### src/rtl/npu_seq.sv
// ============================================================================
// Module   : npu_seq
// Brief    : Row sequencer for the NPU systolic array. It issues weight or
//            activation rows, uses credits to gate issue, and buffers results.
// Option   : NPU_SEQ_CYCLE_CNT_EN builds the saturating busy-cycle counter.
// Revision : 1.0 - initial release
// ============================================================================
`default_nettype none

module npu_seq #(
    parameter int ARRAY_N   = 4,
    parameter int OUT_DEPTH = 8
) (
    input  logic                   clk,
    input  logic                   rst_n,
    input  logic                   seq_start,
    input  logic [1:0]             seq_mode,
    input  logic [31:0]            seq_total_rows,
    output logic                   seq_busy,
    output logic                   seq_done,
    output logic [31:0]            seq_cycles,
    input  logic                   in_valid,
    output logic                   in_ready,
    input  logic [ARRAY_N*8-1:0]   in_data,
    output logic                   arr_load_weight,
    output logic                   arr_valid_in,
    output logic [ARRAY_N*8-1:0]   arr_x_in,
    input  logic                   arr_valid_out,
    input  logic [ARRAY_N*32-1:0]  arr_y_out,
    output logic                   out_valid,
    input  logic                   out_ready,
    output logic [ARRAY_N*32-1:0]  out_data
);

    localparam int PW = $clog2(OUT_DEPTH);
    localparam int CW = PW + 1;
    localparam logic [CW:0] DEPTH_S = (CW+1)'(OUT_DEPTH);

    typedef enum logic [1:0] {
        S_IDLE  = 2'd0,
        S_WLOAD = 2'd1,
        S_EXEC  = 2'd2,
        S_DRAIN = 2'd3
    } state_e;

    state_e                  state_q;
    logic [31:0]             rows_q;
    logic                    done_q;
    logic                    avin_q;
    logic                    lw_q;
    logic [ARRAY_N*8-1:0]    x_q;
    logic [CW-1:0]           inflight_q;
    logic [CW-1:0]           count_q;
    logic [PW-1:0]           wr_ptr_q;
    logic [PW-1:0]           rd_ptr_q;
    logic [ARRAY_N*32-1:0]   mem_q [OUT_DEPTH];

    logic                    in_ready_d;
    logic                    in_hs;
    logic                    issue;
    logic                    push;
    logic                    pop;
    logic [CW:0]             occupancy;

    // Credits cover both results still inside the array and results buffered.
    assign occupancy = {1'b0, inflight_q} + {1'b0, count_q};

    always_comb begin
        in_ready_d = 1'b0;
        case (state_q)
            S_WLOAD: in_ready_d = 1'b1;
            S_EXEC:  in_ready_d = (occupancy < DEPTH_S);
            default: in_ready_d = 1'b0;
        endcase
    end

    assign in_hs = in_valid & in_ready_d;
    assign issue = in_hs & (state_q == S_EXEC);
    assign push  = arr_valid_out & (inflight_q != '0);
    assign out_valid = (count_q != '0);
    assign pop   = out_valid & out_ready;

    always_ff @(posedge clk or negedge rst_n) begin
        if (!rst_n) begin
            state_q <= S_IDLE;
            rows_q  <= '0;
            done_q  <= 1'b0;
            avin_q  <= 1'b0;
            lw_q    <= 1'b0;
            x_q     <= '0;
        end else begin
            avin_q <= 1'b0;
            lw_q   <= 1'b0;
            case (state_q)
                S_IDLE: begin
                    if (seq_start) begin
                        done_q <= 1'b0;
                        case (seq_mode)
                            2'd0: begin
                                rows_q  <= 32'(ARRAY_N);
                                state_q <= S_WLOAD;
                            end
                            2'd1: begin
                                if (seq_total_rows != 32'd0) begin
                                    rows_q  <= seq_total_rows;
                                    state_q <= S_EXEC;
                                end else begin
                                    done_q <= 1'b1;
                                end
                            end
                            default: done_q <= 1'b1;
                        endcase
                    end
                end
                S_WLOAD: begin
                    if (in_hs) begin
                        avin_q <= 1'b1;
                        lw_q   <= 1'b1;
                        x_q    <= in_data;
                        rows_q <= rows_q - 32'd1;
                        if (rows_q == 32'd1) begin
                            state_q <= S_IDLE;
                            done_q  <= 1'b1;
                        end
                    end
                end
                S_EXEC: begin
                    if (in_hs) begin
                        avin_q <= 1'b1;
                        x_q    <= in_data;
                        rows_q <= rows_q - 32'd1;
                        if (rows_q == 32'd1) begin
                            state_q <= S_DRAIN;
                        end
                    end
                end
                default: begin
                    if ((inflight_q == '0) && (count_q == '0)) begin
                        state_q <= S_IDLE;
                        done_q  <= 1'b1;
                    end
                end
            endcase
        end
    end

    // Returns with no outstanding credit are strays and are discarded.
    always_ff @(posedge clk or negedge rst_n) begin
        if (!rst_n) begin
            inflight_q <= '0;
        end else begin
            case ({issue, push})
                2'b10:   inflight_q <= inflight_q + 1'b1;
                2'b01:   inflight_q <= inflight_q - 1'b1;
                default: inflight_q <= inflight_q;
            endcase
        end
    end

    always_ff @(posedge clk or negedge rst_n) begin
        if (!rst_n) begin
            count_q  <= '0;
            wr_ptr_q <= '0;
            rd_ptr_q <= '0;
        end else begin
            if (push) begin
                wr_ptr_q <= wr_ptr_q + 1'b1;
            end
            if (pop) begin
                rd_ptr_q <= rd_ptr_q + 1'b1;
            end
            case ({push, pop})
                2'b10:   count_q <= count_q + 1'b1;
                2'b01:   count_q <= count_q - 1'b1;
                default: count_q <= count_q;
            endcase
        end
    end

    always_ff @(posedge clk) begin
        if (push) begin
            mem_q[wr_ptr_q] <= arr_y_out;
        end
    end

    assign out_data        = out_valid ? mem_q[rd_ptr_q] : '0;
    assign in_ready        = in_ready_d;
    assign seq_busy        = (state_q != S_IDLE);
    assign seq_done        = done_q;
    assign arr_valid_in    = avin_q;
    assign arr_load_weight = lw_q;
    assign arr_x_in        = x_q;

`ifdef NPU_SEQ_CYCLE_CNT_EN
    logic [31:0] cycles_q;

    always_ff @(posedge clk or negedge rst_n) begin
        if (!rst_n) begin
            cycles_q <= '0;
        end else if ((state_q == S_IDLE) && seq_start) begin
            cycles_q <= '0;
        end else if ((state_q != S_IDLE) && (cycles_q != 32'hFFFF_FFFF)) begin
            cycles_q <= cycles_q + 32'd1;
        end
    end

    assign seq_cycles = cycles_q;
`else
    assign seq_cycles = 32'd0;
`endif

endmodule

`default_nettype wire

### config.mk
export PLATFORM = ihp-sg13g2
export DESIGN_NAME = npu_seq
export DESIGN_NICKNAME = d
export VERILOG_FILES = /design/src/rtl/npu_seq.sv
export SDC_FILE = /design/constraint.sdc
export NUM_CORES = 1
export LEC_CHECK = 0
export BUFFER_PORTS_ARGS = -buffer_cell sg13g2_buf_2
export CORE_ASPECT_RATIO = 1.2
export CORE_UTILIZATION = 60
export CTS_CLUSTER_SIZE = 6
export DETAILED_ROUTE_END_ITERATION = 8
export HOLD_SLACK_MARGIN = 0.05
export PLACE_DENSITY = 0.83
export SLEW_MARGIN = 20
export SYNTH_ARGS = -nofsm -noshare
export SYNTH_HDL_FRONTEND = slang
export SYNTH_SLANG_ARGS = --single-unit
### constraint.sdc
create_clock -name clk -period 1.7 [get_ports clk]
set_clock_uncertainty 0.05 [all_clocks]
set_input_delay 0 -clock clk [delete_from_list [all_inputs] [get_ports clk]]
set_output_delay 0 -clock clk [all_outputs]
set_load 0.05 [all_outputs]
# Yosys cells after proc, flatten, opt, wreduce, memory -nomap -nowiden
# Memories as Yosys holds them, arrays and structs flattened.
# Cells that the tools add are included.
dict set report word_totals {
  reg_bits 83
  ram_bits 1024
  inputBits 200
  out_inout_bits 198
  word_cells 90
  n_memories 1
}
dict set report classes {
  addsub 8
  magnitude_cmp 1
  eq_ne 16
  mux 30
  n_bitwise 5
  reduce_logical 19
}
# memory depth word_bits read_ports rd_ports_with_merged_regs wr line
set memory_table {}
lappend memory_table {mem_q 8 128 1 0 1 56} ;# logic [ARRAY_N*32-1:0] mem_q [OUT_DEPTH];
# cell count
set ops {}
lappend ops {{128-bit 2-to-1 mux} 1}
lappend ops {{32-bit one-hot mux with 2 select lines} 2}
lappend ops {{32-bit 2-to-1 mux} 3}
lappend ops {{32-bit by 1-bit == test with 1-bit output (second input constant)} 1}
lappend ops {{32-bit nonzero test} 1}
lappend ops {{32-bit by 1-bit subtractor with 32-bit output (second input constant)} 1}
lappend ops {{4-bit one-hot mux with 2 select lines} 2}
lappend ops {{2-bit 2-to-1 mux} 7}
lappend ops {{4-bit nonzero test} 3}
lappend ops {{1-bit 2-to-1 mux} 10}
lappend ops {{5-bit AND reduction} 2}
lappend ops {{4-bit by 1-bit adder with 4-bit output (second input constant)} 2}
lappend ops {{2-bit by 1-bit == test with 1-bit output (second input constant)} 4}
lappend ops {{4-bit logical NOT} 2}
lappend ops {{2-bit inequality test (second input constant)} 4}
lappend ops {{8-bit AND reduction} 1}
lappend ops {{2-bit nonzero test} 4}
lappend ops {{4-bit by 1-bit subtractor with 4-bit output (second input constant)} 2}
lappend ops {{3-bit by 1-bit adder with 3-bit output (second input constant)} 2}
lappend ops {{2-bit == test (second input constant)} 3}
lappend ops {{2-bit one-hot mux with 3 select lines} 1}
lappend ops {{4-bit by 4-bit adder with 5-bit output} 1}
lappend ops {{5-bit by 4-bit < comparator with 1-bit output (second input constant)} 1}
lappend ops {{1-bit AND} 4}
lappend ops {{12 further kinds} 15}

# Longest topological paths before layout
# Gate-level depths: netlist (run 1).
dict set report logic_depth {
  depth_word 7
  depth_mapped 11
  mapped_depth_nobuf 7
}

# Worst setup path after synthesis (run 1)
# Ideal clock, no wire load.
dict set report synth_path {
  path_kind {reg2reg}
  start {register inflight_q[0]}
  end {register x_q[10], in the netlist arr_x_in[10]}
  arrival_time_ns 1.226
  required_ns 1.527
  setup_slack_ns 0.301
  path_stages_with_launch 10
  period_less_slack_ns 1.399
  path_cell_list {dfrbpq_1 -> buf_4 -> nand2_1 -> o21ai_1 -> nand2_1 -> a21o_1 -> nand2_1 -> buf_2 -> buf_2 -> mux2_1}
}
dict set report synth_between {
  elab_chain_len 5
}
# item line
set synth_lines {}
lappend synth_lines {{from (decl)} 52} ;# logic [CW-1:0] inflight_q;
lappend synth_lines {{from (signal assigned)} 153} ;# 2'b10: inflight_q <= inflight_q + 1'b1;
lappend synth_lines {{from (signal assigned)} 154} ;# 2'b01: inflight_q <= inflight_q - 1'b1;
lappend synth_lines {{from (signal assigned)} 155} ;# default: inflight_q <= inflight_q;
lappend synth_lines {{4-bit by 4-bit adder with 5-bit output} 66} ;# assign occupancy = {1'b0, inflight_q} + {1'b0, count_q};
lappend synth_lines {{5-bit by 4-bit < comparator with 1-bit output} 72} ;# S_EXEC: in_ready_d = (occupancy < DEPTH_S);
lappend synth_lines {{1-bit one-hot mux with 2 select lines} 70} ;# case (state_q)
lappend synth_lines {{named net in_ready} 23} ;# output logic in_ready,
lappend synth_lines {{1-bit AND} 77} ;# assign in_hs = in_valid & in_ready_d;
lappend synth_lines {{2-bit AND reduction (no source line)} --}
lappend synth_lines {{to (signal assigned)} 119} ;# x_q <= in_data;
lappend synth_lines {{to (signal assigned)} 130} ;# x_q <= in_data;
lappend synth_lines {{to (decl)} 51} ;# logic [ARRAY_N*8-1:0] x_q;
# The timed path passes the listed nets, and every way through them passes these cells.
# A chain may end at the register's enable or synchronous reset.

# Worst setup path after layout (run 1)
dict set report layout_path {
  start {register rows_q[0]}
  end {register rows_q[11]}
}
dict set report layout_between {
  elab_chain_len 3
}
# item line
set layout_lines {}
lappend layout_lines {{from (decl)} 47} ;# logic [31:0] rows_q;
lappend layout_lines {{from (signal assigned)} 100} ;# rows_q <= 32'(ARRAY_N);
lappend layout_lines {{from (signal assigned)} 105} ;# rows_q <= seq_total_rows;
lappend layout_lines {{from (signal assigned)} 120} ;# rows_q <= rows_q - 32'd1;
lappend layout_lines {{32-bit by 1-bit subtractor with 32-bit output} {120, 131}}
lappend layout_lines {{32-bit 2-to-1 mux} {116, 128}}
lappend layout_lines {{32-bit one-hot mux with 2 select lines} 94} ;# case (state_q)
# Every way passes these cells. The select of a mux whose other input is x is not followed.

==> reports/metrics.csv, run 1 <==
stage,metric,value,unit
status,status,"finished, violations left",
status,failing checks,fanout limit,
synthesis,Commonest cells post-synth,"dfrbpq_1 (1107), mux2_1 (1059), buf_1 (256), mux4_1 (256), a21oi_1 (160)",
floorplanning,core area,156000,µm²
power_and_ir_drop,P_sw,34800,µW
floorplanning,tap cells,0,
drt,Residual DRC,0,
drt,WL/cell,38.0,µm
clocking,CTS H-Tree Depth,5,
critical_path,R2R Path Start,rows_q[0],
global_route,initial antenna violation count,0,
critical_path,CP arrival,1.90,ns
drt,Metal2 wire length,120000,µm
clocking,Longest Clk Path Bufs,4,
critical_path,crit path to,rows_q[11],
power_and_ir_drop,Leak Pwr,3.33,µW
synthesis,"count leader, synth",dfrbpq_1,
synthesis,largest family of logic cells by synthesized area,multiplexers,
min_path,HP Class,in2reg,
synthesis,post-synthesis mux area share,30.7,%
critical_path,critical path class,reg2reg,
synthesis,Post-Syn Area per Cell,26.4,µm²
sta,fmax,594,MHz
floorplanning,I/O pin count,398,
critical_path,Worst Setup SP,rows_q[0],
sta,RSZ-0062 raised after global routing,yes,
power_and_ir_drop,P_int,99100,µW
critical_path,type of origin of the critical path,flop,
drt,first drt pass iteration count,5,
drt,post-detailed-route via-to-cell ratio,6.43,
synthesis,largest cells by area after synthesis,"dfrbpq_1 (57%), mux2_1 (20%), mux4_1 (10%)",
drt,Routed WL,209000,µm
drt,routed length on Metal3,77000,µm
critical_path,crit path max fanout,7,
final_layout,ANT cells,0,
synthesis,area share of xor/xnor cells in the synthesized design,0.154,%
sta,fin crit share,99.0,%
synthesis,ys flop type,dfrbpq_1,
critical_path,CP Capture Type,flop,
synthesis,Synth Register Bits,1107,
drt,Metal4 wire len,12300,µm
floorplanning,Rows,114,
global_route,vias in the first global route,36600,
synthesis,YS warnings,1,
clocking,root buf cell,buf_16,
floorplanning,Die Span X,397,µm
power_and_ir_drop,Clock power frac,22.3,%
global_route,Overall Global Routing Usage,13.7,%
floorplanning,Die Y-Extent,470,µm
critical_path,reg2reg setup slack,0.02,ns
synthesis,Synth area leader,dfrbpq_1,
final_layout,Final Util,80.2,%
final_layout,share of post-route cells with drive strength above 1,19.2,%
drt,initial drt markers,2437,
synthesis,Compound-Gate Fraction of Synth Area,2.56,%
final_layout,area delta synth->final,32.3,%
power_and_ir_drop,pwr dens,1070,nW/µm²
synthesis,post-synth top area share,57.4,%
synthesis,Simple-Gate Fraction of Synth Area,3.88,%
drt,vias,35400,
global_route,gr ovfl total,0,
synthesis,Synth cell types,36,
synthesis,Syn Std Cell Area,94400,µm²
sta,final hold viol count,0,
floorplanning,initial cell density of the core,60.6,%
global_route,pin count of the biggest net entering global routing,17,
placed_design,port buffer count,365,
clocking,Skew-Pair Late Insertion Delay,0.41,ns
critical_path,Worst Path Required,1.92,ns
clocking,TritonCTS clock tree,built,
clocking,Inserted Clock Buffers,234,
sta,Tightest Pin Transition,0.399,ns
placed_design,Final HPWL DP,126000,µm
placed_design,Placer Congestion,0.514,
final_layout,post-route cell area,125000,µm²
placed_design,placed cell areas,106000,µm²
critical_path,Register-to-Register Path Depth,7,
power_and_ir_drop,Peak VDD IR,0.0557,V
min_path,Hold Path Stages,3,
clocking,Sink Count,1107,
sta,max-slew violations,0,
global_route,first-pass GRT wire length,299000,µm
critical_path,RR Endpoint,rows_q[11],
clocking,"CTS clk-pin slew, worst paths",0.02,ns
sta,Relative slew margins,84.1,%
drt,number of routed nets with antenna violations,0,
flow_run,MaxCap Viol Count,0,
final_layout,nets,5696,
synthesis,sequential fraction of the synthesis area,57.4,%
sta,min cycle time layout,1.68,ns
power_and_ir_drop,logic gate share of total power,34.7,%
sta,final setup violation count,0,
power_and_ir_drop,sw frac,26.0,%
power_and_ir_drop,sequential share of power,43.0,%
sta,max-fanout violation count,1,
synthesis,Syn Inst Count,3581,
floorplanning,die area,186000,µm²
[what timing repair did]
action / CTS / global route
endpoints found under the setup margin: 258 / 405
pin swaps: 19 / 47
gates resized for setup: 418 / 131
setup buffers: 6 / 21
hold buffers: 235 / 1
endpoints found under the hold margin: 1131 / 1
[final cells by class]
cell class / instances / area (µm²)
clock buffer: 242 / 11000
fill: 4541 / 30800
inverter: 22 / 122
multi-input combinational: 2003 / 35900
sequential: 1107 / 54200
tie: 1056 / 7660
timing repair buffer: 1072 / 16000
[cell families (layout without fill, tap and decap cells)]
kind of cell	Yosys count	in the layout
mux	1315	1315
other cells	2	1056
simple gates	424	424
buf+inv	469	1336
compound gates	254	254
flops	1107	1107
xor+xnor	10	10
[worst min-delay path by stage]
stage,start,slack [ns],end
after global routing,in_data[24],0.06,arr_x_in[24]
after global placement,in_data[17],0.14,arr_x_in[17]
after CTS,in_data[0],0.05,arr_x_in[0]
after detailed placement,in_data[17],0.14,arr_x_in[17]
after floorplan,in_valid,0.04,arr_load_weight
final,in_data[24],0.13,arr_x_in[24]
[placed cells by master, fill, tap and decap left out, types with 2 or more instances in the layout]
cell type      instances
dfrbpq_1            1102
nand2_1              133
inv_1                 21
mux4_1               256
buf_8                237
tielo                 32
and2_1                 9
nand3b_1               4
xnor2_1                8
nor2_2                 2
buf_2                323
buf_4                 74
buf_1                173
or2_1                  8
xor2_1                 2
nand2b_1             134
a221oi_1               2
nor2_1                39
nand2_2               23
nor4_1                14
mux2_1              1059
dlygate4sd3_1        236
a21o_1                17
a21oi_1               50
o21ai_1               52
dfrbpq_2               5
buf_16               271
a22oi_1               23
nor4_2                 9
tiehi               1024
nand3_1               17
nor2b_1                4
nand4_1               10
or4_1                  3
nor3_1                11
a21oi_2              110
[metal layers]
metal,vias to the layer above,global-route usage (%),share of wire (%)
Metal1,16800,-,-
Metal2,17100,37.3,57
Metal3,1374,18.3,37
Metal4,22,1.26,5.9
Metal5,-,0,0.033
[flip-flops by register name (all words and copies together) (netlist names)]
signal,cells
inflight_q,4
wr_ptr_q,3
rows_q,32
seq_done,1
arr_valid_in,1
arr_x_in,32
state_q,2
arr_load_weight,1
count_q,4
mem_q,1024
rd_ptr_q,3
[power groups by stage]
stage          registers [µW]  logic, µW  clock network, µW
4_1_cts                 57100      43600              29500
3_3_place_gp            56700      36800                  0
3_5_place_dp            57200      37400                  0
5_1_grt                 58400      48600              30700
2_1_floorplan           55200      28800                  0
6_report                57600      46400              29800
[through the flow]
stage          worst slack, ns  hold WS, ns  total power [µW]  setup TNS [ns]  std cells
3_5_place_dp            -0.201        0.145             94500          -16.00       4998
2_1_floorplan            0.301       0.0427             84000               0       4635
4_1_cts                -0.0547       0.0507            130000          -0.521       5481
5_1_grt                 -0.106       0.0578            138000           -2.18       5502
6_report                0.0171        0.134            134000               0       5502
3_3_place_gp            -0.190        0.142             93500          -13.78       4997
[critical path, stage by stage, from the launching register on]
cell      delay, ns
dfrbpq_1       0.23
nor4_2         0.29
nand2_2        0.16
buf_1          0.17
nor4_1         0.29
nor2_1         0.11
o21ai_1        0.11
o21ai_1        0.13
Power figures use the tool's default switching activity.
==> inputs of run 2 (changes only) <==
--- a/config.mk
+++ b/config.mk
@@ -6,7 +6,6 @@
 export NUM_CORES = 1
 export LEC_CHECK = 0
 export BUFFER_PORTS_ARGS = -buffer_cell sg13g2_buf_2
-export CORE_ASPECT_RATIO = 1.2
 export CORE_UTILIZATION = 60
 export CTS_CLUSTER_SIZE = 6
 export DETAILED_ROUTE_END_ITERATION = 8
==> run 2 against run 1 <==
  * Global-route usage shrank 0.76 points
  * The flow finishes with violations (fanout limit, setup timing)
  * Critical path depth grew 1
  * Sequential share of layout area grew 0.37 points
  * Sequential cell count is the same
  * Utilization shrank 0.64 points
  * Cell count grew 0.15%
  * Count of clock-buffer cells in the layout is the same
==> reports/metrics.csv, run 2 (synthesized netlist as in run 1, its figures left out) <==
stage,metric,value,unit,change
status,status,"finished, violations left",,
status,failing checks,"fanout limit, setup timing",,
drt,vias,35100,,-0.72%
critical_path,crit-path cells,"nor4_2, nand4_1, buf_2, nor3_2, a21oi_1, nor2_1, dlygate4sd3_1, a21o_1",,
power_and_ir_drop,P_int,97600,µW,-1.5%
flow_run,MaxCap Viol Count,0,,unchanged
clocking,root buf cell,buf_16,,
clocking,Longest Clk Path Bufs,4,,unchanged
sta,final hold viol count,0,,unchanged
global_route,gr ovfl total,0,,unchanged
final_layout,nets,5704,,+0.14%
global_route,Overall Global Routing Usage,13.0,%,-0.76 points
min_path,HP Start,in_data[11],,
floorplanning,die area,186000,µm²,about the same
final_layout,Biggest register,mem_q,,
placed_design,placed cell areas,106000,µm²,-0.31%
critical_path,Worst Setup SP,rows_q[8],,
final_layout,"commonest cells after routing, fill and taps aside","dfrbpq_1 (1101), mux2_1 (1059), tiehi (1024)",,
global_route,vias in the first global route,36200,,-1.0%
global_route,pin count of the biggest net entering global routing,17,,unchanged
drt,post-detailed-route via-to-cell ratio,6.37,,-0.87%
critical_path,critical path class,reg2reg,,
sta,setup slack after layout,-0.00779,ns,-0.0249 ns
sta,RSZ-0062 raised after global routing,yes,,
critical_path,"slowest stage cell, crit path",dlygate4sd3_1,,
floorplanning,Rows,104,,-8.8%
critical_path,Critical Path Max Stage Delay,0.39,ns,+0.10 ns
clocking,Skew-Pair Late Insertion Delay,0.41,ns,about the same
drt,Residual DRC,0,,unchanged
drt,initial drt markers,2467,,+1.2%
sta,Relative slew margins,82.9,%,-1.2 points
clocking,CTS H-Tree Depth,5,,unchanged
placed_design,Final HPWL DP,125000,µm,-0.40%
drt,Metal4 wire len,12100,µm,-1.8%
sta,fmax,586,MHz,-1.5%
power_and_ir_drop,pwr dens,1060,nW/µm²,-0.78%
sta,min cycle time layout,1.71,ns,+0.0249 ns
final_layout,post-route cell area,124000,µm²,-0.85%
floorplanning,initial cell density of the core,60.7,%,about the same
clocking,Sink Count,1107,,unchanged
clocking,"CTS clk-pin slew, worst paths",0.02,ns,about the same
critical_path,type of origin of the critical path,flop,,
drt,Metal2 wire length,116000,µm,-2.7%
clocking,TritonCTS clock tree,built,,
floorplanning,I/O pin count,398,,unchanged
sta,final setup violation count,1,,+1
min_path,HP Class,in2reg,,
sta,max-slew violations,0,,unchanged
drt,first drt pass iteration count,7,,+2
power_and_ir_drop,Leak Pwr,3.35,µW,+0.62%
placed_design,Placer Congestion,0.499,,-2.9%
drt,routed length on Metal3,76500,µm,-0.59%
power_and_ir_drop,Clock power frac,22.6,%,+0.3 points
final_layout,"leading cell type in the layout, fill and taps excluded",dfrbpq_1,,
global_route,initial antenna violation count,0,,unchanged
placed_design,port buffer count,365,,unchanged
floorplanning,tap cells,0,,unchanged
drt,number of routed nets with antenna violations,0,,unchanged
floorplanning,core area,156000,µm²,about the same
power_and_ir_drop,Peak VDD IR,0.0413,V,-26%
floorplanning,Die Span X,432,µm,+8.7%
power_and_ir_drop,sw frac,25.9,%,-0.072 points
critical_path,crit path max fanout,6,,-1
drt,Routed WL,205000,µm,-1.8%
clocking,Inserted Clock Buffers,234,,unchanged
critical_path,CP Capture Type,flop,,
floorplanning,Die Y-Extent,432,µm,-8.1%
power_and_ir_drop,logic gate share of total power,33.8,%,-0.9 points
global_route,first-pass GRT wire length,286000,µm,-4.4%
final_layout,ANT cells,0,,unchanged
critical_path,CP arrival,1.95,ns,+0.05 ns
final_layout,area delta synth->final,31.2,%,
sta,max-fanout violation count,1,,unchanged
final_layout,Final Util,79.6,%,-0.64 points
drt,WL/cell,37.2,µm,-2.0%
sta,Tightest Pin Transition,0.429,ns,+0.0308 ns
sta,fin crit share,100,%,+1.5 points
critical_path,R2R Path Start,rows_q[8],,
critical_path,Worst Path Required,1.94,ns,+0.02 ns
power_and_ir_drop,sequential share of power,43.7,%,+0.7 points
final_layout,share of post-route cells with drive strength above 1,18.7,%,-0.48 points
final_layout,filler cell count,4647,,+2.3%
final_layout,max FFs per register,1024,,unchanged
power_and_ir_drop,P_sw,34100,µW,-1.9%
==> run 2: changes by cell type in the layout (fill, tap and decap cells not counted), sizes merged <==
cell,before,now
buf,1078,1086
==> run 2: power groups by stage <==
| stage | clock network [µW] | registers, µW | logic [µW] |
|---|---|---|---|
| 5_1_grt | 30700 | 58400 | 46700 |
| 2_1_floorplan | 0 | 55200 | 28800 |
| 3_3_place_gp | 0 | 56700 | 36400 |
| 6_report | 29700 | 57500 | 44500 |
| 4_1_cts | 29400 | 57100 | 39900 |
| 3_5_place_dp | 0 | 57100 | 37000 |
==> run 2: metrics by stage <==
step	cells	power [µW]	hold slack (ns)	setup TNS, ns	setup WS, ns
4_1_cts	5485	126000	0.0512	-0.173	-0.0440
6_report	5510	132000	0.155	-0.00779	-0.00779
3_5_place_dp	5007	94200	0.143	0	0.0264
5_1_grt	5510	136000	0.0578	-1.87	-0.174
2_1_floorplan	4635	84000	0.0427	0	0.301
3_3_place_gp	5007	93200	0.142	0	0.0470
==> run 2: area by class of cell <==
class	instances	area, µm²	share of cell area (%)
Clock buffer	242	11000	8.84
Inverter	22	122	0.0981
Multi-Input combinational cell	2003	35800	28.9
Sequential cell	1107	54200	43.8
Tie cell	1056	7660	6.19
Timing Repair Buffer	1080	15100	12.2
==> run 2: final timing paths <==
kind	to	slack, ns	cells after the start
worst max register to register	rows_q[17]	-0.008	8
worst min-delay path	arr_x_in[11]	0.16	3
worst max-delay path	rows_q[17]	-0.008	8
max in group asynchronous	rows_q[20]	0.85	5
min in group asynchronous	arr_x_in[13]	0.27	3
worst min register to register	rows_q[27]	0.26	2
==> run 2: critical path, delay by kind of cell, from the launching register on <==
family	cells	cell delay (ns)
AND/OR/NAND/NOR	4	0.63
flip-flops	1	0.22
buffers and inverters	2	0.54
AO/OA/AOI/OAI	2	0.15
==> run 2: timing repair <==
item | 4_1_cts | 5_1_grt
pin swaps | 1 | 18
setup endpoints to repair | 127 | 467
resized for setup | 221 | 286
setup buffers | 0 | 25
hold buffers | 236 | 0
endpoints found under the hold margin | 1142 | 0
==> run 2: per-layer routing <==
layer | vias to the layer above | GRT usage [%] | share of wire (%)
Metal5 | - | 0 | 0.047
Metal4 | 23 | 1.02 | 5.9
Metal3 | 1314 | 18.3 | 37
Metal2 | 16900 | 34.1 | 57
Metal1 | 16900 | - | -
==> inputs of run 3 (changes only) <==
--- a/config.mk
+++ b/config.mk
@@ -5,12 +5,13 @@
 export SDC_FILE = /design/constraint.sdc
 export NUM_CORES = 1
 export LEC_CHECK = 0
+export ABC_AREA = 1
 export BUFFER_PORTS_ARGS = -buffer_cell sg13g2_buf_2
 export CORE_UTILIZATION = 60
 export CTS_CLUSTER_SIZE = 6
 export DETAILED_ROUTE_END_ITERATION = 8
 export HOLD_SLACK_MARGIN = 0.05
-export PLACE_DENSITY = 0.83
+export PLACE_DENSITY = 0.82
 export SLEW_MARGIN = 20
 export SYNTH_ARGS = -nofsm -noshare
 export SYNTH_HDL_FRONTEND = slang
==> run 3 against run 2 <==
  * The flow still finishes with violations (fanout limit, setup timing)
  * Synthesized cell count is 61% higher
  * Register-to-register slack worse by 0.06 ns
  * Non-clock buffer count is 362 higher
  * Hold slack worse by 0.0098 ns
  * Largest power group unchanged
  * First-iteration DRC count is 93% higher
  * Utilization is 0.88 points higher
==> reports/metrics.csv, run 3 <==
stage,metric,value,unit,change
status,status,"finished, violations left",,
status,failing checks,"fanout limit, setup timing",,
sta,setup_tns,-0.763,ns,-0.755 ns
global_route,Overall Global Routing Usage,15.1,%,+2.1 points
synthesis,Syn Inst Count,5752,,+61%
clocking,Inserted Clock Buffers,234,,unchanged
drt,initial drt markers,4771,,+93%
final_layout,max FFs per register,1024,,unchanged
critical_path,Worst Path Required,1.92,ns,-0.02 ns
critical_path,RR Endpoint,mem_q[7][77],,
drt,number of routed nets with antenna violations,0,,unchanged
critical_path,"delay-heaviest family, CP",simple AND/OR/NAND/NOR gates,,
placed_design,Placer Congestion,0.500,,+0.24%
floorplanning,die area,192000,µm²,+2.9%
floorplanning,initial cell density of the core,60.4,%,-0.22 points
drt,WL/cell,31.1,µm,-16%
synthesis,ys flop type,dfrbpq_1,,
sta,max-fanout violation count,1,,unchanged
sta,min cycle time layout,1.77,ns,+0.0642 ns
synthesis,Synth Register Bits,1107,,unchanged
synthesis,sequential fraction of the synthesis area,55.7,%,-1.8 points
drt,first drt pass iteration count,5,,-2
final_layout,"commonest cells after routing, fill and taps aside","nand2_1 (1210), dfrbpq_1 (1099), o21ai_1 (1054)",,
sta,setup slack after layout,-0.0720,ns,-0.0642 ns
floorplanning,Die Y-Extent,438,µm,+1.4%
critical_path,R2R Path Start,inflight_q[2],,
synthesis,Syn Std Cell Area,97400,µm²,+3.2%
synthesis,Synth area leader,dfrbpq_1,,
synthesis,YS warnings,1,,unchanged
floorplanning,tap cells,0,,unchanged
critical_path,reg2reg setup slack,-0.07,ns,-0.06 ns
flow_run,MaxCap Viol Count,0,,unchanged
final_layout,share of post-route cells with drive strength above 1,15.6,%,-3.2 points
global_route,first-pass GRT wire length,349000,µm,+22%
sta,hold_ws,0.145,ns,-0.00980 ns
critical_path,WP buf/inv,5,,+3
sta,RSZ-0062 raised after global routing,yes,,
final_layout,filler cell count,5303,,+14%
critical_path,critical path class,reg2reg,,
placed_design,placed cell areas,108000,µm²,+1.7%
final_layout,Biggest register,mem_q,,
power_and_ir_drop,Peak VDD IR,0.0401,V,-2.9%
sta,final setup violation count,32,,+31
global_route,vias in the first global route,47400,,+31%
final_layout,nets,8169,,+43%
final_layout,area delta synth->final,33.1,%,
final_layout,"leading cell type in the layout, fill and taps excluded",nand2_1,,
floorplanning,I/O pin count,398,,unchanged
placed_design,port buffer count,365,,unchanged
critical_path,crit path to,mem_q[7][77],,
synthesis,Post-Syn Area per Cell,16.9,µm²,-36%
floorplanning,Die Span X,438,µm,+1.4%
power_and_ir_drop,pwr dens,1040,nW/µm²,-1.8%
floorplanning,core area,161000,µm²,+3.5%
power_and_ir_drop,Leak Pwr,3.33,µW,-0.43%
drt,Residual DRC,0,,unchanged
critical_path,crit path max fanout,8,,+2
critical_path,crit-path cells,"inv_1, nand4_1, nand2_2, inv_4, nand3_1, nand2b_2, buf_8, buf_8, buf_1, nand2_1, o21ai_1",,
critical_path,Worst Setup SP,inflight_q[2],,
critical_path,Critical Path Max Stage Delay,0.22,ns,-0.17 ns
drt,Routed WL,248000,µm,+21%
critical_path,Worst path most repeated cell,buf_8,,
critical_path,Register-to-Register Path Depth,11,,+3
synthesis,Synth cell types,37,,+2.8%
global_route,pin count of the biggest net entering global routing,17,,unchanged
sta,Relative slew margins,88.1,%,+5.2 points
clocking,Longest Clk Path Bufs,4,,unchanged
clocking,Skew-Pair Late Insertion Delay,0.41,ns,about the same
clocking,CTS H-Tree Depth,5,,unchanged
global_route,gr ovfl total,0,,unchanged
global_route,initial antenna violation count,0,,unchanged
critical_path,"slowest stage cell, crit path",dfrbpq_1,,
sta,fin crit share,104,%,+3.8 points
clocking,"CTS clk-pin slew, worst paths",0.02,ns,about the same
synthesis,Commonest cells post-synth,"nand2_1 (1217), dfrbpq_1 (1107), o21ai_1 (1054), nand3_1 (547), nand2b_1 (523)",,
sta,Tightest Pin Transition,0.299,ns,-0.130 ns
sta,fmax,564,MHz,-3.6%
final_layout,ANT cells,0,,unchanged
drt,vias,50800,,+45%
drt,post-detailed-route via-to-cell ratio,6.37,,about the same
placed_design,Final HPWL DP,153000,µm,+22%
critical_path,Levels on crit path,11,,+3
synthesis,post-synth top area share,55.7,%,-1.8 points
final_layout,post-route cell area,130000,µm²,+4.7%
synthesis,"count leader, synth",nand2_1,,
synthesis,largest cells by area after synthesis,"dfrbpq_1 (56%), o21ai_1 (9.8%), nand2_1 (9.1%)",,
clocking,TritonCTS clock tree,built,,
clocking,Sink Count,1107,,unchanged
sta,final hold viol count,0,,unchanged
critical_path,CP arrival,1.99,ns,+0.04 ns
clocking,root buf cell,buf_16,,
critical_path,type of origin of the critical path,flop,,
min_path,HP Class,in2async,,
floorplanning,Rows,106,,+1.9%
critical_path,CP Capture Type,flop,,
sta,max-slew violations,0,,unchanged
[run 3: changes by cell type after synthesis, sizes merged, moves of 24 or more]
cell and change:
nand2 +1070, mux2 -1027, o21ai +1002, nand3 +530, nand2b +388, mux4 -256, inv +162, a22oi +142
and3 +128, buf +68, nor2 +26, a21oi -24
[run 3: worst min-delay path by stage]
stage	startpoint	end	slack [ns]	depth (start not counted)
after floorplan	rst_n	arr_load_weight	0.05	0
after global placement	in_valid	arr_load_weight	0.13	3
after detailed placement	in_valid	arr_load_weight	0.14	3
after CTS	rst_n	seq_done	0.06	2
after global routing	rst_n	state_q[1]	0.06	2
final	rst_n	arr_load_weight	0.15	2
[run 3: cell families (layout without fill, tap and decap cells)]
kind of cell	count (synthesis)	in the layout	synth area share [%]
flops	1107	1107	55.7
other cells	2	1056	0.0149
compound gates	1356	1356	12.9
mux	32	32	0.596
simple gates	2537	2537	21.8
buf+inv	699	1868	8.65
xor+xnor	19	19	0.283
[run 3: through the flow]
stage | power [µW] | cells | setup slack (ns) | utilization, %
6_report | 135000 | 7975 | -0.0720 | 80.5
5_1_grt | 140000 | 7975 | -0.165 | 80.5
4_1_cts | 129000 | 7937 | -0.0526 | 78.5
3_5_place_dp | 91300 | 7427 | -0.0941 | 66.8
3_3_place_gp | 89800 | 7423 | -0.0290 | 66.7
2_1_floorplan | 80300 | 6806 | 0.310 | -
[run 3: routing by layer]
| layer | wire length (µm) | track usage (%) | up-vias | share of wire [%] |
|---|---|---|---|---|
| Metal1 | - | - | 23600 | - |
| Metal2 | 128000 | 39.1 | 23900 | 52 |
| Metal3 | 97300 | 22.1 | 3288 | 39 |
| Metal4 | 22500 | 0.794 | 54 | 9.1 |
| Metal5 | 351 | 0 | - | 0.14 |
[run 3: final cells by class]
type                            count  area (µm²)  area share [%]
Tie cell                         1056        7660            5.91
Inverter                          184        1060           0.816
Multi-Input combinational cell   3944       34900            26.9
Sequential cell                  1107       54200            41.8
Clock buffer                      242       11000            8.45
Timing Repair Buffer             1442       20900            16.1
[run 3: repair_timing]
item | CTS | global route
hold buffers | 248 | 0
pin swaps | 61 | 142
setup endpoints to repair | 280 | 781
setup buffers | 20 | 45
resized for setup | 655 | 398
hold endpoints to repair | 1130 | 0
[run 3: power breakdown]
part	switching (µW)	internal [µW]
sequential	4470	51100
combinational	26800	23300
clock	9120	20600
